This design was run with modified .lib files in place of the original ASAP7 PDK's. Gate delays, capacitances and power were changed (see the excerpt below), so these are not the results of the original ASAP7. The PDK's .lef, .gds and wire RC files are unchanged.

### src/rtl/rr_pkg.sv
// Shared types and helpers for the round-robin request dispatcher.
// The grant-check build option (RR_DISP_GNT_CHECK_EN) is consumed by rr_req_dispatcher.
package rr_pkg;

  typedef enum logic [1:0] {IDLE, ARB, GNT, SEND} rr_disp_state_t;

  // Helpers operate on a fixed-width vector; callers zero-extend their N-bit vectors.
  localparam int RR_MAX_N = 32;
  localparam int RR_IDX_W = 5;

  // True when exactly one bit is set.
  function automatic logic is_onehot(input logic [RR_MAX_N-1:0] v);
    return (v != '0) && ((v & (v - RR_MAX_N'(1))) == '0);
  endfunction

  // Index of the lowest set bit; for a one-hot vector this is its position.
  function automatic logic [RR_IDX_W-1:0] onehot_to_idx(input logic [RR_MAX_N-1:0] v);
    logic [RR_IDX_W-1:0] r;
    r = '0;
    for (int i = RR_MAX_N - 1; i >= 0; i--) begin
      if (v[i]) r = RR_IDX_W'(i);
    end
    return r;
  endfunction

endpackage

### src/rtl/rr_req_dispatcher_counter.sv
// Saturating up/down pending-request counter (rr_req_counter), one per requester.
module rr_req_counter #(
  parameter int CNT_W = 4
) (
  input  logic clk,
  input  logic rst,
  input  logic inc,
  input  logic dec,
  output logic nonzero,
  output logic ovf
);

  localparam logic [CNT_W-1:0] CNT_MAX = '1;

  logic [CNT_W-1:0] cnt;

  // Count up on inc, down on dec; simultaneous inc/dec cancels, increments saturate.
  always_ff @(posedge clk) begin
    if (rst) begin
      cnt <= '0;
    end else begin
      case ({inc, dec})
        2'b10:   if (cnt != CNT_MAX) cnt <= cnt + CNT_W'(1);
        2'b01:   if (cnt != '0)      cnt <= cnt - CNT_W'(1);
        default: cnt <= cnt;
      endcase
    end
  end

  assign nonzero = (cnt != '0);
  // Lost increment: arrived at max with no decrement to absorb it.
  assign ovf     = inc & ~dec & (cnt == CNT_MAX);

endmodule

### src/rtl/rr_req_dispatcher.sv
// Requester-side companion of round_robin: counts request pulses per client,
// drives the arbiter's req/en, consumes its one-hot grant and hands the winning
// index downstream.
// Build option: RR_DISP_GNT_CHECK_EN enables strict grant checking (zero-hot,
// multi-hot or unrequested grants raise o_err); without it the lowest requested
// grant bit wins and an empty grant is dropped silently.
//
// Handshake: o_idx is transferred on a cycle where o_valid && i_ready; once
// o_valid rises, o_valid and o_idx hold unchanged until that transfer.
module rr_req_dispatcher
  import rr_pkg::*;
#(
  parameter  int N     = 10,
  parameter  int CNT_W = 4,
  localparam int M     = $clog2(N)
) (
  input  logic           i_clk,
  input  logic           i_rstn,
  input  logic [N-1:0]   i_req_pulse,
  output logic [N-1:0]   o_req,
  output logic           o_en,
  input  logic [N-1:0]   i_gnt,
  output logic           o_valid,
  input  logic           i_ready,
  output logic [M-1:0]   o_idx,
  output logic [N-1:0]   o_pending,
  output logic           o_err,
  output rr_disp_state_t o_state
);

  rr_disp_state_t state, state_next;
  logic [N-1:0]   req_q;
  logic [N-1:0]   dec_vec;
  logic [N-1:0]   ovf_vec;
  logic [N-1:0]   gnt_win;
  logic           gnt_legal;
  logic           latch_req;
  logic           grant_ok;
  logic           grant_bad;
  logic           gnt_check_err;

  // Per-requester pending counters.
  for (genvar g = 0; g < N; g++) begin : g_cnt
    rr_req_counter #(.CNT_W(CNT_W)) u_cnt (
      .clk     (i_clk),
      .rst     (i_rstn),
      .inc     (i_req_pulse[g]),
      .dec     (dec_vec[g]),
      .nonzero (o_pending[g]),
      .ovf     (ovf_vec[g])
    );
  end

`ifdef RR_DISP_GNT_CHECK_EN
  // Strict: exactly one bit, and only among the requesters that were offered.
  assign gnt_legal     = is_onehot(RR_MAX_N'(i_gnt)) && ((i_gnt & ~req_q) == '0);
  assign gnt_win       = i_gnt;
  assign gnt_check_err = 1'b1;
`else
  // Lenient: keep the lowest requested grant bit, ignore everything else.
  logic [N-1:0] gnt_cand;
  assign gnt_cand      = i_gnt & req_q;
  assign gnt_win       = gnt_cand & (~gnt_cand + N'(1));
  assign gnt_legal     = |gnt_cand;
  assign gnt_check_err = 1'b0;
`endif

  assign dec_vec = grant_ok ? gnt_win : '0;

  // Next-state logic: one arbitration in flight at a time.
  always_comb begin
    state_next = state;
    latch_req  = 1'b0;
    grant_ok   = 1'b0;
    grant_bad  = 1'b0;
    case (state)
      IDLE: begin
        if (|o_pending) begin
          state_next = ARB;
          latch_req  = 1'b1;
        end
      end
      ARB: state_next = GNT;
      GNT: begin
        if (gnt_legal) begin
          state_next = SEND;
          grant_ok   = 1'b1;
        end else begin
          state_next = IDLE;
          grant_bad  = 1'b1;
        end
      end
      SEND: begin
        if (i_ready) begin
          if (|o_pending) begin
            state_next = ARB;
            latch_req  = 1'b1;
          end else begin
            state_next = IDLE;
          end
        end
      end
      default: state_next = IDLE;
    endcase
  end

  // State, frozen request mask, granted index and sticky error.
  always_ff @(posedge i_clk) begin
    if (i_rstn) begin
      state <= IDLE;
      req_q <= '0;
      o_idx <= '0;
      o_err <= 1'b0;
    end else begin
      state <= state_next;
      if (latch_req) req_q <= o_pending;
      if (grant_ok)  o_idx <= M'(onehot_to_idx(RR_MAX_N'(gnt_win)));
      if ((|ovf_vec) || (grant_bad && gnt_check_err)) o_err <= 1'b1;
    end
  end

  assign o_en    = (state == ARB);
  assign o_req   = ((state == ARB) || (state == GNT)) ? req_q : '0;
  assign o_valid = (state == SEND);
  assign o_state = state;

endmodule
### config.mk
export PLATFORM = asap7
export DESIGN_NAME = rr_req_dispatcher
export DESIGN_NICKNAME = d
export VERILOG_FILES = /design/src/rtl/rr_pkg.sv /design/src/rtl/rr_req_dispatcher_counter.sv /design/src/rtl/rr_req_dispatcher.sv
export SDC_FILE = /design/constraint.sdc
export NUM_CORES = 1
export LEC_CHECK = 0
export BUFFER_PORTS_ARGS = -buffer_cell BUFx3_ASAP7_75t_R
export CORE_MARGIN = 3
export CORE_UTILIZATION = 61
export CORNER = TC
export CTS_BUF_LIST = BUFx2_ASAP7_75t_R
export DETAILED_ROUTE_END_ITERATION = 8
export GPL_TIMING_DRIVEN = 0
export PLACE_DENSITY = 0.85
export SETUP_SLACK_MARGIN = 40.0
export SYNTH_ARGS = -nofsm -noshare
export SYNTH_HDL_FRONTEND = slang
export SYNTH_SLANG_ARGS = --single-unit
export TC_NLDM_LIB_FILES = /design/modified/asap7sc7p5t_AO_RVT_TT_nldm_211120.lib /design/modified/asap7sc7p5t_INVBUF_RVT_TT_nldm_220122.lib /design/modified/asap7sc7p5t_OA_RVT_TT_nldm_211120.lib /design/modified/asap7sc7p5t_SIMPLE_RVT_TT_nldm_211120.lib /design/modified/asap7sc7p5t_SEQ_RVT_TT_nldm_220123.lib
### constraint.sdc
# times in ps, capacitances in fF
create_clock -name i_clk -period 395 [get_ports i_clk]
set_input_delay 0 -clock i_clk [delete_from_list [all_inputs] [get_ports i_clk]]
set_output_delay 0 -clock i_clk [all_outputs]
set_load 0.5 [all_outputs]
### asap7_excerpts/config.mk
# Some lines of asap7/config.mk
# The design's config.mk overrides what is set with ?=.
export DONT_USE_CELLS          = *x1p*_ASAP7* *xp*_ASAP7*
export DONT_USE_CELLS          += SDF* ICG*
export MIN_ROUTING_LAYER       ?= M2
export MIN_CLK_ROUTING_LAYER   ?= M4
export MAX_ROUTING_LAYER       ?= M7
### asap7_excerpts/tech.lef
# Some lines of asap7/lef/asap7_tech_1x_201209.lef
LAYER M1
  TYPE ROUTING ;
  DIRECTION VERTICAL ;
  PITCH 0.036 ;
  WIDTH 0.018 ;
END M1
LAYER M2
  TYPE ROUTING ;
  DIRECTION HORIZONTAL ;
  WIDTH 0.018 ;
  PITCH 0.045 0.036 ;
END M2
LAYER M3
  TYPE ROUTING ;
  DIRECTION VERTICAL ;
  PITCH 0.036 ;
  WIDTH 0.018 ;
END M3
LAYER M4
  TYPE ROUTING ;
  DIRECTION HORIZONTAL ;
  PITCH 0.048 ;
  WIDTH 0.024 ;
END M4
LAYER M5
  TYPE ROUTING ;
  DIRECTION VERTICAL ;
  PITCH 0.048 ;
  WIDTH 0.024 ;
END M5
LAYER M6
  TYPE ROUTING ;
  DIRECTION HORIZONTAL ;
  PITCH 0.064 ;
  WIDTH 0.032 ;
END M6
LAYER M7
  TYPE ROUTING ;
  DIRECTION VERTICAL ;
  PITCH 0.064 ;
  WIDTH 0.032 ;
  TYPE ROUTING ;
  DIRECTION VERTICAL ;
END M7
# Some lines of asap7/lef/asap7sc7p5t_28_R_1x_220121a.lef
SITE asap7sc7p5t
  CLASS CORE ;
  SIZE 0.054 BY 0.270 ;
END asap7sc7p5t
### asap7_excerpts/setRC.tcl
# Some lines of asap7/setRC.tcl
# kohm/um and fF/um, for estimates until the routed wires are extracted.
set_layer_rc -layer M2 -resistance 4.62311E-02 -capacitance 1.84542E-01
set_layer_rc -layer M3 -resistance 3.63251E-02 -capacitance 1.53955E-01
set_layer_rc -layer M4 -resistance 2.03083E-02 -capacitance 1.89434E-01
set_layer_rc -layer M5 -resistance 1.93005E-02 -capacitance 1.71593E-01
set_layer_rc -layer M6 -resistance 1.18619E-02 -capacitance 1.76146E-01
set_layer_rc -layer M7 -resistance 1.25311E-02 -capacitance 1.47030E-01
set_wire_rc -signal -resistance 3.23151E-02 -capacitance 1.73323E-01
set_wire_rc -clock -resistance 5.13971E-02 -capacitance 1.44549E-01
### asap7_excerpts/modified/cells.lib
/* modified .lib (not the original values) */
/* Excerpt of the modified library that the flow read. Cells: for some kinds of gate, the type with
   the most total area after synthesis of the first run. Some cells of the worst setup path after
   synthesis of the first run are included. Delay tables are given for some arcs of that path, cut
   to the rows and columns near its slews and loads. Where several tables fit an arc's edges, the
   slowest sets its delay; tables that set no delay on this path are left out. Further tables are
   examples, with their first few index points only. All files have the units and conditions of the
   first. Everything else is left out. */
/* /design/modified/asap7sc7p5t_AO_RVT_TT_nldm_211120.lib (modified) */
library (asap7sc7p5t_AO_RVT_TT_nldm_211120) {
  delay_model : table_lookup;
  capacitive_load_unit (1,ff);
  leakage_power_unit : "1pW";
  time_unit : "1ps";
  voltage_unit : "1V";
  nom_voltage : 0.7;
  lu_table_template (delay_template_7x7_x1) {
    variable_1 : input_net_transition;
    variable_2 : total_output_net_capacitance;
  }
  cell (AO21x1_ASAP7_75t_R) {
    area : 0.08748;
    leakage_power () {
      value : 78.8665;
    }
    pin (Y) {
      direction : output;
      function : "(A1 * A2) + (B)";
      max_capacitance : 46.08;
    }
    pin (A1) {
      direction : input;
      capacitance : 0.489302;
    }
    pin (A2) {
      direction : input;
      capacitance : 0.501618;
    }
    pin (B) {
      direction : input;
      capacitance : 0.502249;
    }
  }
  cell (AOI22x1_ASAP7_75t_R) {
    area : 0.1458;
    pin (Y) {
      direction : output;
      function : "(!A1 * !B1) + (!A1 * !B2) + (!A2 * !B1) + (!A2 * !B2)";
      max_capacitance : 46.08;
      timing () {
        related_pin : "B2";
        timing_sense : negative_unate;
        timing_type : combinational;
        when : "(!A1 * A2 * B1)";
        cell_rise (delay_template_7x7_x1) {
          index_1 ("5, 10");
          index_2 ("2.88, 5.76, 11.52");
          values ( \
            "18.1798, 28.0428, 47.6663", \
            "19.394, 29.2923, 48.9364" \
          );
        }
      }
    }
    pin (A1) {
      direction : input;
      capacitance : 0.9427;
    }
    pin (A2) {
      direction : input;
      capacitance : 1.06081;
    }
    pin (B1) {
      direction : input;
      capacitance : 0.86016;
    }
    pin (B2) {
      direction : input;
      capacitance : 0.986788;
    }
  }
}
/* /design/modified/asap7sc7p5t_INVBUF_RVT_TT_nldm_220122.lib (modified) */
library (asap7sc7p5t_INVBUF_RVT_TT_nldm_211120) {
  lu_table_template (delay_template_7x7_x1) {
    variable_1 : input_net_transition;
    variable_2 : total_output_net_capacitance;
  }
  power_lut_template (power_template_7x7_x1) {
    variable_1 : input_transition_time;
    variable_2 : total_output_net_capacitance;
  }
  cell (BUFx2_ASAP7_75t_R) {
    area : 0.0729;
    leakage_power () {
      value : 121.419;
    }
    pin (Y) {
      direction : output;
      function : "A";
      max_capacitance : 92.16;
      timing () {
        related_pin : "A";
        timing_sense : positive_unate;
        timing_type : combinational;
        cell_rise (delay_template_7x7_x1) {
          index_1 ("5, 10, 20");
          index_2 ("1.44, 2.88");
          values ( \
            "10.1121, 12.0919", \
            "11.1735, 13.1117", \
            "13.1025, 15.0538" \
          );
        }
      }
    }
    pin (A) {
      direction : input;
      capacitance : 0.416738;
    }
  }
  cell (INVx1_ASAP7_75t_R) {
    area : 0.04374;
    leakage_power () {
      value : 57.2979;
    }
    pin (Y) {
      direction : output;
      function : "!A";
      max_capacitance : 46.08;
      internal_power () {
        related_pin : "A";
        rise_power (power_template_7x7_x1) {
          index_1 ("5, 10, 20");
          index_2 ("0.72, 1.44, 2.88");
          values ( \
            "0.0923978, 0.0948153, 0.0964486", \
            "0.0883401, 0.0906209, 0.0913193", \
            "0.0869174, 0.0883591, 0.0912251" \
          );
        }
      }
    }
    pin (A) {
      direction : input;
      capacitance : 0.489743;
    }
  }
  cell (INVx2_ASAP7_75t_R) {
    area : 0.05832;
    pin (Y) {
      direction : output;
      function : "!A";
      max_capacitance : 92.16;
      timing () {
        related_pin : "A";
        timing_sense : negative_unate;
        timing_type : combinational;
        cell_fall (delay_template_7x7_x1) {
          index_1 ("10, 20, 40, 80");
          index_2 ("1.44, 2.88");
          values ( \
            "4.67823, 6.2972", \
            "6.14086, 8.30554", \
            "8.06387, 11.0558", \
            "10.5212, 14.6599" \
          );
        }
      }
    }
    pin (A) {
      direction : input;
      capacitance : 0.94232;
    }
  }
}
/* /design/modified/asap7sc7p5t_OA_RVT_TT_nldm_211120.lib (modified) */
library (asap7sc7p5t_OA_RVT_TT_nldm_211120) {
  lu_table_template (delay_template_7x7_x1) {
    variable_1 : input_net_transition;
    variable_2 : total_output_net_capacitance;
  }
  cell (OA211x2_ASAP7_75t_R) {
    area : 0.11664;
    leakage_power () {
      value : 122.003;
    }
    pin (Y) {
      direction : output;
      function : "(A1 * B * C) + (A2 * B * C)";
      max_capacitance : 92.16;
    }
    pin (A1) {
      direction : input;
      capacitance : 0.395355;
    }
    pin (A2) {
      direction : input;
      capacitance : 0.418695;
    }
    pin (B) {
      direction : input;
      capacitance : 0.318988;
    }
    pin (C) {
      direction : input;
      capacitance : 0.327608;
    }
  }
  cell (OA22x2_ASAP7_75t_R) {
    area : 0.1458;
    pin (Y) {
      direction : output;
      function : "(A1 * B1) + (A1 * B2) + (A2 * B1) + (A2 * B2)";
      max_capacitance : 92.16;
      timing () {
        related_pin : "B1";
        timing_sense : positive_unate;
        timing_type : combinational;
        when : "(A1 * A2 * !B2)";
        cell_fall (delay_template_7x7_x1) {
          index_1 ("5, 10");
          index_2 ("1.44, 2.88");
          values ( \
            "28.3652, 32.1788", \
            "29.8052, 33.6529" \
          );
        }
      }
    }
    pin (A1) {
      direction : input;
      capacitance : 0.44326;
    }
    pin (A2) {
      direction : input;
      capacitance : 0.474549;
    }
    pin (B1) {
      direction : input;
      capacitance : 0.405123;
    }
    pin (B2) {
      direction : input;
      capacitance : 0.449274;
    }
  }
}
/* /design/modified/asap7sc7p5t_SIMPLE_RVT_TT_nldm_211120.lib (modified) */
library (asap7sc7p5t_SIMPLE_RVT_TT_nldm_211120) {
  lu_table_template (delay_template_7x7_x1) {
    variable_1 : input_net_transition;
    variable_2 : total_output_net_capacitance;
  }
  power_lut_template (power_template_7x7_x1) {
    variable_1 : input_transition_time;
    variable_2 : total_output_net_capacitance;
  }
  cell (AND2x2_ASAP7_75t_R) {
    area : 0.08748;
    leakage_power () {
      value : 98.8588;
    }
    pin (Y) {
      direction : output;
      function : "(A * B)";
      max_capacitance : 92.16;
      timing () {
        related_pin : "B";
        timing_sense : positive_unate;
        timing_type : combinational;
        cell_rise (delay_template_7x7_x1) {
          index_1 ("10, 20");
          index_2 ("1.44, 2.88, 5.76");
          values ( \
            "22.9358, 26.8657, 33.7005", \
            "26.2582, 30.1591, 37.0142" \
          );
        }
      }
      internal_power () {
        related_pin : "B";
        rise_power (power_template_7x7_x1) {
          index_1 ("5, 10");
          index_2 ("1.44, 2.88, 5.76");
          values ( \
            "0.0910504, 0.0951725, 0.0993933", \
            "0.0892918, 0.0933686, 0.0976862" \
          );
        }
      }
    }
    pin (A) {
      direction : input;
      capacitance : 0.517159;
    }
    pin (B) {
      direction : input;
      capacitance : 0.563165;
    }
  }
  cell (FAx1_ASAP7_75t_R) {
    area : 0.20412;
    leakage_power () {
      value : 125.192;
    }
    pin (CON) {
      direction : output;
      function : "(!A * !B) + (!A * !CI) + (!B * !CI)";
      max_capacitance : 46.08;
      timing () {
        related_pin : "CI";
        timing_sense : negative_unate;
        timing_type : combinational;
        when : "(A * !B)";
        cell_fall (delay_template_7x7_x1) {
          index_1 ("10, 20, 40");
          index_2 ("0.72, 1.44, 2.88");
          values ( \
            "11.2045, 14.2481, 20.2095", \
            "13.4086, 16.4714, 22.5", \
            "17.3535, 21.072, 27.0963" \
          );
        }
      }
    }
    pin (SN) {
      direction : output;
      function : "(A * B * !CI) + (A * !B * CI) + (!A * B * CI) + (!A * !B * !CI)";
      max_capacitance : 46.08;
    }
    pin (A) {
      direction : input;
      capacitance : 1.29714;
    }
    pin (B) {
      direction : input;
      capacitance : 1.41766;
    }
    pin (CI) {
      direction : input;
      capacitance : 1.06107;
    }
  }
  cell (NAND2x1_ASAP7_75t_R) {
    area : 0.08748;
    leakage_power () {
      value : 83.0243;
    }
    pin (Y) {
      direction : output;
      function : "(!A) + (!B)";
      max_capacitance : 46.08;
      timing () {
        related_pin : "A";
        timing_sense : negative_unate;
        timing_type : combinational;
        cell_rise (delay_template_7x7_x1) {
          index_1 ("5, 10, 20");
          index_2 ("0.72, 1.44");
          values ( \
            "10.9997, 14.1418", \
            "12.818, 16.0632", \
            "16.6957, 19.8798" \
          );
        }
      }
    }
    pin (A) {
      direction : input;
      capacitance : 0.821852;
    }
    pin (B) {
      direction : input;
      capacitance : 0.821975;
    }
  }
  cell (NOR2x1_ASAP7_75t_R) {
    area : 0.08748;
    leakage_power () {
      value : 48.4171;
    }
    pin (Y) {
      direction : output;
      function : "(!A * !B)";
      max_capacitance : 46.08;
      timing () {
        related_pin : "A";
        timing_sense : negative_unate;
        timing_type : combinational;
        cell_rise (delay_template_7x7_x1) {
          index_1 ("5, 10, 20");
          index_2 ("0.72, 1.44, 2.88");
          values ( \
            "7.88173, 10.2644, 14.9582", \
            "9.15863, 11.5601, 16.2783", \
            "11.186, 13.8582, 18.6017" \
          );
        }
      }
    }
    pin (A) {
      direction : input;
      capacitance : 0.710966;
    }
    pin (B) {
      direction : input;
      capacitance : 0.722198;
    }
  }
  cell (OR3x1_ASAP7_75t_R) {
    area : 0.08748;
    leakage_power () {
      value : 66.187;
    }
    pin (Y) {
      direction : output;
      function : "(A) + (B) + (C)";
      max_capacitance : 46.08;
      timing () {
        related_pin : "A";
        timing_sense : positive_unate;
        timing_type : combinational;
        cell_rise (delay_template_7x7_x1) {
          index_1 ("5, 10, 20");
          index_2 ("0.72, 1.44, 2.88");
          values ( \
            "7.71673, 9.4917, 12.8648", \
            "8.68863, 10.4602, 13.8387", \
            "10.3561, 12.132, 15.5142" \
          );
        }
      }
    }
    pin (A) {
      direction : input;
      capacitance : 0.526443;
    }
    pin (B) {
      direction : input;
      capacitance : 0.492225;
    }
    pin (C) {
      direction : input;
      capacitance : 0.49248;
    }
  }
  cell (XNOR2x2_ASAP7_75t_R) {
    area : 0.16038;
    leakage_power () {
      value : 219.979;
    }
    pin (Y) {
      direction : output;
      function : "(A * B) + (!A * !B)";
      max_capacitance : 92.16;
      timing () {
        related_pin : "B";
        timing_sense : negative_unate;
        timing_type : combinational;
        when : "!A";
        cell_rise (delay_template_7x7_x1) {
          index_1 ("10, 20, 40");
          index_2 ("1.44, 2.88, 5.76");
          values ( \
            "33.0085, 36.6498, 43.3185", \
            "36.3216, 39.9904, 46.6607", \
            "41.8126, 45.478, 52.1456" \
          );
        }
      }
    }
    pin (A) {
      direction : input;
      capacitance : 0.81703;
    }
    pin (B) {
      direction : input;
      capacitance : 0.789892;
    }
  }
}
/* /design/modified/asap7sc7p5t_SEQ_RVT_TT_nldm_220123.lib (modified) */
library (asap7sc7p5t_SEQ_RVT_TT_nldm_220123) {
  lu_table_template (delay_template_7x7) {
    variable_1 : input_net_transition;
    variable_2 : total_output_net_capacitance;
  }
  power_lut_template (passive_power_template_7x1) {
    variable_1 : input_transition_time;
  }
  cell (DFFHQNx1_ASAP7_75t_R) {
    area : 0.2916;
    leakage_power () {
      value : 241.224;
    }
    pin (QN) {
      direction : output;
      function : "IQN";
      max_capacitance : 46.08;
      timing () {
        related_pin : "CLK";
        timing_sense : non_unate;
        timing_type : rising_edge;
        cell_rise (delay_template_7x7) {
          index_1 ("5, 10");
          index_2 ("1.44, 2.88");
          values ( \
            "44.5123, 51.3376", \
            "46.0011, 52.8279" \
          );
        }
      }
    }
    pin (CLK) {
      direction : input;
      capacitance : 0.474736;
      internal_power () {
        when : "(!D * !QN)";
        fall_power (passive_power_template_7x1) {
          index_1 ("5, 10, 20");
          values ( \
            "0.372994, 0.370763, 0.366929" \
          );
        }
      }
    }
    pin (D) {
      direction : input;
      capacitance : 0.558822;
    }
    ff (IQN,IQNN) {
      clocked_on : "CLK";
      next_state : "!D";
    }
  }
}
(results with the modified .lib)
; ---- Yosys cells after proc, flatten, opt, wreduce, memory -nomap -nowiden
; Cells that the tools add are included.
[op_classes]
n_bitwise = 33
reduce_logical = 36
n_lt_le_gt_ge = 0
mux = 52
n_mul = 0
add_sub_neg = 21
n_div = 0
n_eq_ne = 65
shifts = 0
[op_table]
columns = cell, count
row1 = $mux 4, 30
row2 = $pmux 4 s2, 10
row3 = $ne 2x1->1 const B, 21
row4 = $add 4x1->4 const B, 10
row5 = $eq 4x4->1 const B, 10
row6 = $ne 4x4->1 const B, 10
row7 = $reduce_bool 4->1, 10
row8 = $sub 4x1->4 const B, 10
row9 = $reduce_and 3->1, 10
row10 = $reduce_or 10->1, 3
row11 = $eq 2x2->1 const B, 12
row12 = $eq 2x1->1 const B, 11
row13 = $and 1x1->1, 20
row14 = $and 10x10->10, 2
row15 = $mux 10, 2
row16 = $reduce_bool 2->1, 10
row17 = $add 10x1->10 const B, 1
row18 = $not 1->1, 10
row19 = $not 10->10, 1
row20 = $pmux 2 s4, 1
row21 = $mux 2, 3
row22 = $mux 1, 5
row23 = $logic_not 2->1, 1
row24 = $ne 2x2->1 const B, 1
row25 = other kinds (3), 3
[totals]
register_bits = 57
memories = 0
mem_bits_ro = 0
ram_bits = 0
wordCells = 221
latch_bits = 0

; ---- Longest topological paths before layout
; Gate-level depths: netlist of the first run.
[logic_depth]
ltp_word = 14
depth_mapped = 11
mapped_depth_nobuf = 10

; ---- Modules after synthesis
; Synthesis of the first run repeated with hierarchy kept, for this count alone.
[hier_totals]
cells_unflattened = 655
area_unflattened_um2 = 73.848
[modules_own_cells]
columns = mod, instances, cells_each, area_per_inst_um2
row1 = rr_req_counter, 10, 50, 5.628
row2 = rr_req_dispatcher, 1, 155, 17.569

; ---- Worst setup path before layout of the first run
; No wires, ideal clock.
[synth_timing]
kind = register to register
from = register req_q[0]
to = register g_cnt[6].u_cnt.cnt[2]
n_path_buf = 0
setup_ps = 15.6
path_stages_with_launch = 10
setup_slack_ps = 95.9
required_time_ps = 379.4
arrival_time_ps = 283.5
path_cell_list = DFFHQNx1 > INVx2 > AOI22x1 > AND4x1 > AND2x2 > FAx1 > AND3x1 > OA22x2 > XNOR2x2 > AND2x2
[synth_between]
elab_chain_len = 8
[synth_lines]
columns = element, line_no
row1 = "start, declared", rr_req_dispatcher.sv:32  ; logic [N-1:0] req_q;
row2 = "start signal, assigned", rr_req_dispatcher.sv:116  ; if (latch_req) req_q <= o_pending;
row3 = $and 10x10->10 *, rr_req_dispatcher.sv:62  ; assign gnt_cand = i_gnt & req_q;
row4 = $not 10->10 or $reduce_or 10->1 (tied branches), "rr_req_dispatcher.sv:63, rr_req_dispatcher.sv:64"
row5 = $add 10x1->10 or $mux 1 (tied branches), "rr_req_dispatcher.sv:63, rr_req_dispatcher.sv:85"
row6 = $and 10x10->10 or $mux 1 (tied branches), "rr_req_dispatcher.sv:63, rr_req_dispatcher.sv:76"
row7 = $mux 10 *, rr_req_dispatcher.sv:68  ; assign dec_vec = grant_ok ? gnt_win : '0;
row8 = $eq 2x1->1 or $eq 2x2->1 (tied branches), rr_req_dispatcher_counter.sv:22  ; case ({inc, dec})
row9 = $ne 2x1->1 (no line) or $reduce_bool 2->1 (tied branches), -
row10 = $reduce_and 3->1 (no line), -
row11 = "end signal, assigned", rr_req_dispatcher_counter.sv:23  ; 2'b10: if (cnt != CNT_MAX) cnt <= cnt + CNT_W'(1);
row12 = "end signal, assigned", rr_req_dispatcher_counter.sv:24  ; 2'b01: if (cnt != '0) cnt <= cnt - CNT_W'(1);
row13 = "end signal, assigned", rr_req_dispatcher_counter.sv:25  ; default: cnt <= cnt;
row14 = "end, declared", rr_req_dispatcher_counter.sv:15  ; logic [CNT_W-1:0] cnt;
; Mark *: on every way between the ends. The rest lies on a longest branch, timed or not.
; A chain may end at the register's enable or synchronous reset.

; ---- Worst setup path in the final report of the first run
[layout_timing]
from = register req_q[1]
to = register g_cnt[6].u_cnt.cnt[2]
; Same word-level chain as after synthesis.

; ---- Use of the excerpt's cells after synthesis of the first run
[synth_cells_by_type]
columns = cell_type, count, total_area_um2
row1 = DFFHQNx1, 57, 16.621
row2 = INVx1, 72, 3.149
row3 = AND2x2, 34, 2.974
row4 = OA211x2, 25, 2.916
row5 = BUFx2, 36, 2.624
row6 = NAND2x1, 27, 2.362
row7 = XNOR2x2, 14, 2.245
row8 = OR3x1, 20, 1.750
row9 = AO21x1, 19, 1.662
row10 = FAx1, 8, 1.633
row11 = NOR2x1, 18, 1.575
row12 = AOI22x1, 6, 0.875
row13 = OA22x2, 2, 0.292
row14 = INVx2, 3, 0.175
row15 = other types (31), 164, 19.246
row16 = all cells, 505, 60.099

; ---- Worst setup path after synthesis of the first run, arc by arc
; No wires, ideal clock.
[synth_launch]
kind = register to register
launch_clk_at_ps = 0.0
[synth_arcs]
columns = cell_type, arc, edges, input_slew_ps, load_fF, cell_delay_ps
row1 = DFFHQNx1, CLK->QN, rise->rise, 0.0, 2.50, 48.0
row2 = INVx2, A->Y, rise->fall, 29.1, 1.75, 7.6
row3 = AOI22x1, B2->Y, fall->rise, 8.1, 5.70, 28.6
row4 = AND4x1, A->Y, rise->rise, 51.5, 3.54, 56.1
row5 = AND2x2, A->Y, rise->rise, 42.6, 1.06, 28.8
row6 = FAx1, CI->CON, rise->fall, 12.0, 1.63, 15.5
row7 = AND3x1, A->Y, fall->fall, 24.0, 0.41, 20.4
row8 = OA22x2, B1->Y, fall->fall, 7.4, 0.70, 27.1
row9 = XNOR2x2, B->Y, fall->rise, 10.4, 0.56, 30.9
row10 = AND2x2, B->Y, rise->rise, 10.1, 0.56, 20.6
[synth_path_end]
arrival_time_ps = 283.5
required_time_ps = 379.4
setup_slack_ps = 95.9

(results with the modified .lib)
==> results of run 1 <==
==> sequential cells by signal, summed over array words and instances (netlist names) <==
| signal | count |
|---|---|
| req_q | 10 |
| o_err | 1 |
| o_idx | 4 |
| o_state | 2 |
| g_cnt.u_cnt.cnt | 40 |
==> worst max-delay path, stage by stage, from the launching register on <==
cell and delay [ps]:
DFFHQNx1 57, INVx2 8, AOI22x1 35, AND4x1 63, AND2x2 31, FAx1 16, AND3x1 21, OA22x2 28
XNOR2x2 31, AND2x2 21
==> routing by layer <==
layer	GRT usage [%]	wire (µm)	vias to the layer above
M1	-	-	1821
M2	13.0	447	2476
M3	13.4	670	300
M4	2.38	154	58
M5	2.64	82	4
M6	0	0	0
M7	0	0	-
==> logic make-up (layout without fill, tap and decap cells) <==
logic type               Yosys count  after routing
adder cells (fa/ha/maj)            8              8
AND/OR/NAND/NOR                  189            189
AO/OA/AOI/OAI                    101            101
buffers and inverters            123            195
XOR/XNOR                          27             27
flip-flops                        57             57
==> stage by stage <==
| step | power, mW | setup slack, ps | util, % | cell area, µm² | hold slack (ps) |
|---|---|---|---|---|---|
| final | 0.541 | 72.7 | 72.8 | 68.0 | 3.93 |
| after global routing | 0.568 | 63.0 | 72.8 | 68.0 | 1.65 |
| after CTS | 0.542 | 75.2 | 72.8 | 68.0 | 2.20 |
| after detailed placement | 0.470 | 73.7 | 71.2 | 66.5 | 19.5 |
| after global placement | 0.465 | 75.9 | 71.2 | 66.5 | 19.3 |
| after floorplan | 0.398 | 95.9 | - | 60.1 | 12.7 |
==> cell usage in the layout, fill, tap and decap left out, drive strengths merged <==
| cell | instances |
|---|---|
| AOI21 | 12 |
| AOI22 | 6 |
| DFFHQN | 57 |
| XOR2 | 11 |
| OA33 | 1 |
| NOR3 | 2 |
| AOI211 | 2 |
| AND3 | 35 |
| AO31 | 2 |
| AND4 | 11 |
| BUF | 113 |
| OA211 | 25 |
| AO32 | 2 |
| NOR2 | 18 |
| NAND3 | 3 |
| OR5 | 4 |
| OAI21 | 6 |
| OAI22 | 1 |
| NAND2 | 27 |
| AND5 | 7 |
| AO33 | 1 |
| OA21 | 10 |
| XNOR2 | 16 |
| OR4 | 18 |
| AO221 | 3 |
| OA22 | 2 |
| AO21 | 20 |
| AND2 | 36 |
| INV | 82 |
| OR2 | 8 |
| OR3 | 20 |
| FA | 8 |
| AO22 | 8 |
==> cell type report <==
cell class | instances | area share [%]
plain buffers | 47 | 5.96
repair buffers | 57 | 7.19
inverters | 76 | 5.00
flip-flops and latches | 57 | 24.5
well taps | 70 | 3.00
multi-input cells | 325 | 53.0
clock inverters | 6 | 0.408
clock buffers | 9 | 0.965
==> worst paths after layout <==
| check | start | endpoint | slack [ps] | cells past startpoint |
|---|---|---|---|---|
| setup / recovery | req_q[1] | g_cnt[6].u_cnt.cnt[2] | 73 | 9 |
| setup reg to reg | req_q[1] | g_cnt[6].u_cnt.cnt[2] | 73 | 9 |
| hold reg to reg | g_cnt[2].u_cnt.cnt[3] | g_cnt[2].u_cnt.cnt[3] | 55 | 1 |
| hold / removal | i_ready | o_state[1] | 4 | 5 |
==> where the power goes <==
part           internal, mW  switching (mW)  leakage (nW)
Sequential            0.144          0.0253          13.4
Clock                0.0142          0.0570         0.747
Combinational         0.116           0.186          38.2
==> what timing repair did <==
item | CTS | global route
hold buffers | 7 | 0
setup endpoints to repair | 0 | 0
hold endpoints to repair | 9 | 0
==> impl_metrics.json, run 1 <==
{
  "initial_core_util_pct": 64.4,
  "yosys-top-cells-area": "DFFHQNx1 28%, INVx1 5.2%, AND2x2 4.9%",
  "drt_iter0_markers": 105,
  "clkTransAtPathRegs_ps": 17,
  "worstSetupPathType": "flop to flop",
  "hold_viol_final": 0,
  "crit_fanout": 9,
  "cts_buffer_depth": 2,
  "diodes": 0,
  "leakage_nw": 52.3,
  "hold_path_class": "input port to flop",
  "grt_overflow": 0,
  "cts.repair.resized": 0,
  "yosysWarnings": 1,
  "core.rowCount": 35,
  "fp.dieH_um": 15.9,
  "synth-xor-area-share_pct": 7.30,
  "status": "finished, final reports clean",
  "ios": 52,
  "synth_common_cells": "72 x INVx1, 57 x DFFHQNx1, 36 x BUFx2",
  "cp.required_ps": 418,
  "place_congestion": 0.581,
  "synth_top_area_share_pct": 27.7,
  "cts_root_buffer": "BUFx2",
  "netlist.top_cell.by_area": "DFFHQNx1",
  "drc": 0,
  "vdd_drop_max_v": 0.00317,
  "crit_arrival_ps": 345,
  "multi_input_area_um2": 36.0,
  "maxCapViolCount": 0,
  "wl_mm": 1.35,
  "ant_nets": 0,
  "final.min_clock_period_ps": 322,
  "slew_headroom_pct": 78.7,
  "power_density_nw_per_um2": 7970,
  "crit_path_end_kind": "flop",
  "dp_hpwl_mm": 1.07,
  "fin_crit_sh_pct": 81.6,
  "syn_area_um2": 60.1,
  "dieArea_um2": 254,
  "io_buffers": 50,
  "fin_skew_ps": 3.44,
  "worst_slew_pin_slew_ps": 68.2,
  "drv_slew": 0,
  "placedCellCount": 625,
  "cts_sinks": 57,
  "drive_above_1_share_pct": 40.4,
  "cts_setup_buffers": 0,
  "synth-seq-area-share_pct": 27.7,
  "grt_pass1_vias": 4325,
  "vias": 4659,
  "ys_types": 45,
  "netlist_instances": 505,
  "tritoncts": "built",
  "synth_comb_area_leader": "simple AND/OR/NAND/NOR gates",
  "vias_per_cell": 7.20,
  "synth.avg_cell_area_um2": 0.119,
  "synth_seq_cells": 57,
  "rsz0062_at_grt": "no",
  "async_reset_ff_share_pct": 0,
  "setup_viol": 0,
  "grt_max_degree": 11,
  "ys.flop_type": "DFFHQNx1",
  "yosys.area_share.simple_pct": 30.1,
  "tns_ps": 0,
  "fillers": 509,
  "fmax_mhz": 3100,
  "syn_to_final_growth_pct": 13.1,
  "numCtsBuffers": 9,
  "yosysMostFrequentCell": "INVx1",
  "syn_nets": 536,
  "insertion_delay_ps": 34,
  "drt-pass1-iter-count": 4,
  "core-area_um2": 93.4,
  "synth_compound_area_share_pct": 19.9,
  "track_usage_pct": 6.48,
  "worst_setup_path_start_kind": "flop",
  "layout.cells.non_filler": 647,
  "wire_per_inst_um": 2.09,
  "die_x_um": 15.9,
  "regArea_um2": 16.6,
  "htreeDepth": 3,
  "fin_nets": 604,
  "grt_pass1_wl_mm": 2.09,
  "synth_fa_ha_area_share_pct": 2.72
}
Note: power is estimated with default switching activity, not from simulation.
==> inputs of run 2 (changes only) <==
Settings changed: ABC_AREA set to 1, CORE_UTILIZATION 61 to 56, PLACE_DENSITY 0.85 to 0.82.
Clock period 395 ps to 290 ps, I/O delays scaled along.
(results with the modified .lib)
==> impl_metrics.json, run 2 <==
{
  "status": "finished, final reports clean",
  "rsz0062_at_grt": "yes",
  "dieArea_um2": 291,
  "maxCapViolCount": 0,
  "fmax_mhz": 4080,
  "holdWs_ps": 2.34,
  "ios": 52,
  "fp.dieH_um": 17.0,
  "cp.required_ps": 311,
  "power_density_nw_per_um2": 6640,
  "yosysWarnings": 1,
  "ant_nets": 0,
  "wl_m3_um": 723,
  "worstSetupPathType": "flop to flop",
  "largest_register_ffs": 40,
  "final.min_clock_period_ps": 245,
  "worst_setup_path_start_kind": "flop",
  "drive_above_1_share_pct": 32.0,
  "design_area_um2": 80.2,
  "reg_top3": "g_cnt.u_cnt.cnt x40, req_q x10, o_idx x4",
  "netlist.top_cell.by_area": "DFFHQNx1",
  "worst_slew_pin_slew_ps": 45.2,
  "vias_per_cell": 6.45,
  "htreeDepth": 3,
  "cts_sinks": 57,
  "drv_slew": 0,
  "drc": 0,
  "layout.cells.non_filler": 792,
  "track_usage_pct": 6.17,
  "syn_area_um2": 68.3,
  "placed_area_um2": 75.0,
  "cts_buffer_depth": 2,
  "fin_ws_ps": 44.9,
  "drt-pass1-iter-count": 3,
  "slew_headroom_pct": 85.9,
  "initial_core_util_pct": 57.4,
  "route.m4.wl_um": 144,
  "tns_ps": 0,
  "synth_top_area_share_pct": 24.3,
  "grt_pass1_wl_mm": 2.30,
  "yosys-top-cells-area": "DFFHQNx1 24%, NOR2x1 14%, NOR3x1 9.6%",
  "syn_nets": 631,
  "drt_iter0_markers": 78,
  "insertion_delay_ps": 34,
  "place_congestion": 0.598,
  "ys.flop_type": "DFFHQNx1",
  "cts_root_buffer": "BUFx2",
  "diodes": 0,
  "final_core_util_pct": 67.4,
  "synth.avg_cell_area_um2": 0.114,
  "crit_path_end_kind": "flop",
  "fin_skew_ps": 2.77,
  "synth_common_cells": "115 x INVx1, 107 x NOR2x1, 57 x DFFHQNx1",
  "die_x_um": 17.0,
  "dp_worst_setup_slack_ps": 27.0,
  "vdd_drop_max_v": 0.00360,
  "final_cell_mix": "118 x INVx1, 106 x NOR2x1, 89 x BUFx3",
  "yosysMostFrequentCell": "INVx1",
  "crit_fanout": 10,
  "wl_mm": 1.46,
  "grt_pass1_vias": 4801,
  "async_reset_ff_share_pct": 0,
  "core-area_um2": 119,
  "synth_seq_cells": 57,
  "crit_arrival_ps": 266,
  "vias": 5107,
  "clkTransAtPathRegs_ps": 16,
  "fin_crit_sh_pct": 84.5,
  "largest-register": "g_cnt.u_cnt.cnt",
  "synth-seq-area-share_pct": 24.3,
  "wl_m2_um": 522,
  "tritoncts": "built",
  "hold_viol_final": 0,
  "grt_overflow": 0,
  "syn_to_final_growth_pct": 17.4,
  "io_buffers": 50,
  "netlist_instances": 600,
  "setup_viol": 0,
  "placedCellCount": 730,
  "ys_types": 34,
  "core.rowCount": 40,
  "p_total_mw": 0.533,
  "fin_nets": 739,
  "numCtsBuffers": 9,
  "leakage_nw": 57.9,
  "wire_per_inst_um": 1.84,
  "grt_max_degree": 11,
  "dp_hpwl_mm": 1.17,
  "layout_commonest_cell": "INVx1",
  "hold_path_class": "input port to flop"
}
## run 2: cell types whose count changed in the layout (fill, tap and decap cells not counted), sizes merged, moves of 15 or more
cell   previous run  this run
AND2             36        15
AOI21            12        48
INV              82       138
NOR2             18       135
NOR3              2        43
OA211            25         1
XNOR2            16         1
## run 2: final cells by class
class,instances,area (µm²)
clock buffers,9,0.656
inverters,132,6.08
well taps,80,2.33
fillers,632,38.8
plain buffers,21,1.68
multi-input cells,390,44.1
flip-flops and latches,57,16.6
clock inverters,6,0.277
repair buffers,97,8.44
## run 2: repair_timing
action                                 4_1_cts  5_1_grt
setup endpoints to repair                    8        8
resized for setup                            0        5
setup buffers                                6       34
hold buffers                                 7        0
endpoints found under the hold margin       15        0
pin swaps                                    2       24
## run 2: logic make-up (layout without fill, tap and decap cells)
family,count (synthesis),in the layout,synth area share (%)
flops,57,57,24.3
fa+ha+maj,8,8,2.39
simple gates,294,294,45.8
buf+inv,153,265,11.3
compound gates,78,78,13.7
xor+xnor,10,10,2.52
## run 2: path summary, 6_finish.rpt
| path | start | to | slack, ps | cells past startpoint |
|---|---|---|---|---|
| max | g_cnt[8].u_cnt.cnt[0] | req_q[0] | 45 | 9 |
| max reg2reg | g_cnt[8].u_cnt.cnt[0] | req_q[0] | 45 | 9 |
| min reg2reg | o_idx[0] | o_idx[0] | 52 | 1 |
| min | i_req_pulse[4] | g_cnt[4].u_cnt.cnt[1] | 2 | 5 |
## run 2: routing by layer
layer	track usage, %	vias up	part of all wire, %
M4	2.22	56	9.9
M1	-	2053	-
M5	2.35	0	4.7
M2	12.7	2738	36
M3	12.7	260	50
M6	0	0	0
M7	0	-	0
## run 2: worst max-delay path, cell delays in order, from the launching register on
cell and delay, ps:
DFFHQNx1 53, INVx2 9, NOR2x2 14, AND3x1 43, NAND2x1 13, OR5x1 27
NOR2x2 20, NOR2x2 23, OR2x2 17, AOI21x1 9
## run 2: power breakdown
part           total [mW]  switching (mW)  internal, mW
Clock              0.0975          0.0782        0.0193
Sequential          0.188          0.0143         0.174
Combinational       0.247           0.159        0.0874
==> inputs of run 3 (changes only) <==
Settings changed: CORE_UTILIZATION 56 to 62, PLACE_DENSITY 0.82 to 0.86.
Clock period 290 ps to 250 ps, I/O delays scaled along.
(results with the modified .lib)
==> impl_metrics.json, run 3 (synthesis results as in run 2) <==
{
  "status": "finished, final reports clean",
  "fin_nets": 810,
  "largest-register": "g_cnt.u_cnt.cnt",
  "wl_m2_um": 608,
  "htreeDepth": 3,
  "grt_pass1_wl_mm": 2.69,
  "design_area_um2": 89.8,
  "ios": 52,
  "grt_pass1_vias": 5374,
  "worstHoldStart": "i_req_pulse[3]",
  "slew_headroom_pct": 86.0,
  "clkTransAtPathRegs_ps": 19,
  "worst_slew_pin_slew_ps": 44.8,
  "cts_buffer_depth": 2,
  "holdWs_ps": 1.70,
  "final_cell_mix": "140 x BUFx3, 109 x INVx1, 91 x NOR2x1",
  "crit_arrival_ps": 270,
  "grt_max_degree": 11,
  "layout.cells.non_filler": 858,
  "vias_per_cell": 6.97,
  "worst_setup_path_start_kind": "flop",
  "crit_fanout": 7,
  "r2r-start": "req_q[0]",
  "rsz0062_at_grt": "yes",
  "cts_sinks": 57,
  "die_x_um": 16.5,
  "grt_overflow": 0,
  "largest_register_ffs": 40,
  "drt-pass1-iter-count": 4,
  "drt_iter0_markers": 59,
  "core-area_um2": 104,
  "tns_ps": 0,
  "io_buffers": 50,
  "wire_per_inst_um": 2.33,
  "dieArea_um2": 272,
  "power_density_nw_per_um2": 7730,
  "layout_commonest_cell": "BUFx3",
  "syn_to_final_growth_pct": 31.4,
  "cts_root_buffer": "BUFx2",
  "cp-startpoint": "req_q[0]",
  "fillers": 349,
  "reg_top3": "g_cnt.u_cnt.cnt x40, req_q x10, o_idx x4",
  "track_usage_pct": 7.69,
  "hold_path_class": "input port to flop",
  "vias": 5980,
  "crit_top_cell": "NOR2x2",
  "diodes": 0,
  "core.rowCount": 37,
  "initial_core_util_pct": 65.6,
  "hold_viol_final": 0,
  "final.min_clock_period_ps": 245,
  "ant_nets": 0,
  "route.m4.wl_um": 260,
  "vdd_drop_max_v": 0.00400,
  "cp.required_ps": 275,
  "wl_m3_mm": 1.03,
  "numCtsBuffers": 9,
  "tritoncts": "built",
  "drive_above_1_share_pct": 43.0,
  "drc": 0,
  "cpPeakStageDelay_ps": 53,
  "crit_path_end_kind": "flop",
  "cp_cell_sequence": "NOR2x2 > OR2x6 > OR2x2 > BUFx6f > BUFx3 > BUFx6f > OR5x1 > INVx2 > NOR3x1 > NOR2x2 > NOR2x2 > AND2x4 > NOR2x2",
  "fp.dieH_um": 16.5,
  "wl_mm": 2.00,
  "placed_area_um2": 75.2,
  "final_core_util_pct": 86.2,
  "maxCapViolCount": 0,
  "dp_hpwl_mm": 1.16,
  "slowest_stage": "DFFHQNx1",
  "drv_slew": 0,
  "place_congestion": 0.567,
  "fmax_mhz": 4070,
  "fin_crit_sh_pct": 98.2,
  "setup_viol": 0,
  "fin_skew_ps": 3.81,
  "placedCellCount": 724,
  "worstSetupPathType": "flop to flop",
  "insertion_delay_ps": 35,
  "leakage_nw": 72.0
}
-- run 3: cell count changes in the layout (fill, tap and decap cells not counted), moves of 4 or more --
cell	delta
INVx3	+8
NOR2x2	+16
BUFx3	+51
BUFx6f	+15
NAND2x1	-4
INVx1	-9
AND3x1	-5
NAND2x2	+4
AND3x4	+6
NOR2x1	-15
-- run 3: layout make-up --
cell class | count | area [µm²] | share of cell area [%]
clock buffer | 9 | 0.656 | 0.731
multi-input combinational | 391 | 46.5 | 51.8
tap | 74 | 2.16 | 2.40
sequential | 57 | 16.6 | 18.5
clock inverter | 7 | 0.423 | 0.471
timing repair buffer | 167 | 15.5 | 17.2
buffer | 21 | 1.68 | 1.87
inverter | 132 | 6.27 | 6.99
-- run 3: worst paths after layout --
| check | endpoint | slack, ps | depth (start not counted) |
|---|---|---|---|
| max | g_cnt[9].u_cnt.cnt[2] | 5 | 13 |
| min | g_cnt[3].u_cnt.cnt[1] | 2 | 5 |
| max reg2reg | g_cnt[9].u_cnt.cnt[2] | 5 | 13 |
| min reg2reg | g_cnt[8].u_cnt.cnt[0] | 48 | 2 |
-- run 3: metal layers --
metal | vias up | GRT usage (%) | share of wire (%)
M2 | 3184 | 15.8 | 30
M1 | 2197 | - | -
M3 | 515 | 16.3 | 52
M7 | - | 0 | 0
M6 | 0 | 0 | 0
M5 | 0 | 2.30 | 4.8
M4 | 84 | 2.62 | 13
-- run 3: repair_timing --
| action | in CTS | in global routing |
|---|---|---|
| hold buffers | 7 | 2 |
| pin swaps | 63 | 55 |
| gates cloned | 1 | 0 |
| gates resized for setup | 37 | 29 |
| setup buffers | 71 | 37 |
| hold endpoints to repair | 13 | 3 |
| setup endpoints to repair | 51 | 52 |
-- run 3: critical path: cells and delay by family, from the launching register on --
kind	cells	cell delay, ps
buffers and inverters	4	37
DFF	1	53
and+or+nand+nor	9	141
-- run 3: metrics by stage --
step / setup slack (ps) / total power, mW
6_report: 4.58 / 0.694
2_1_floorplan: 7.43 / 0.430
4_1_cts: 17.2 / 0.651
3_5_place_dp: -19.0 / 0.489
5_1_grt: 0.536 / 0.719
3_3_place_gp: -14.3 / 0.483
-- run 3: power by group --
group | internal (mW) | switching (mW)
sequential | 0.201 | 0.0173
combinational | 0.128 | 0.220
clock | 0.0252 | 0.103
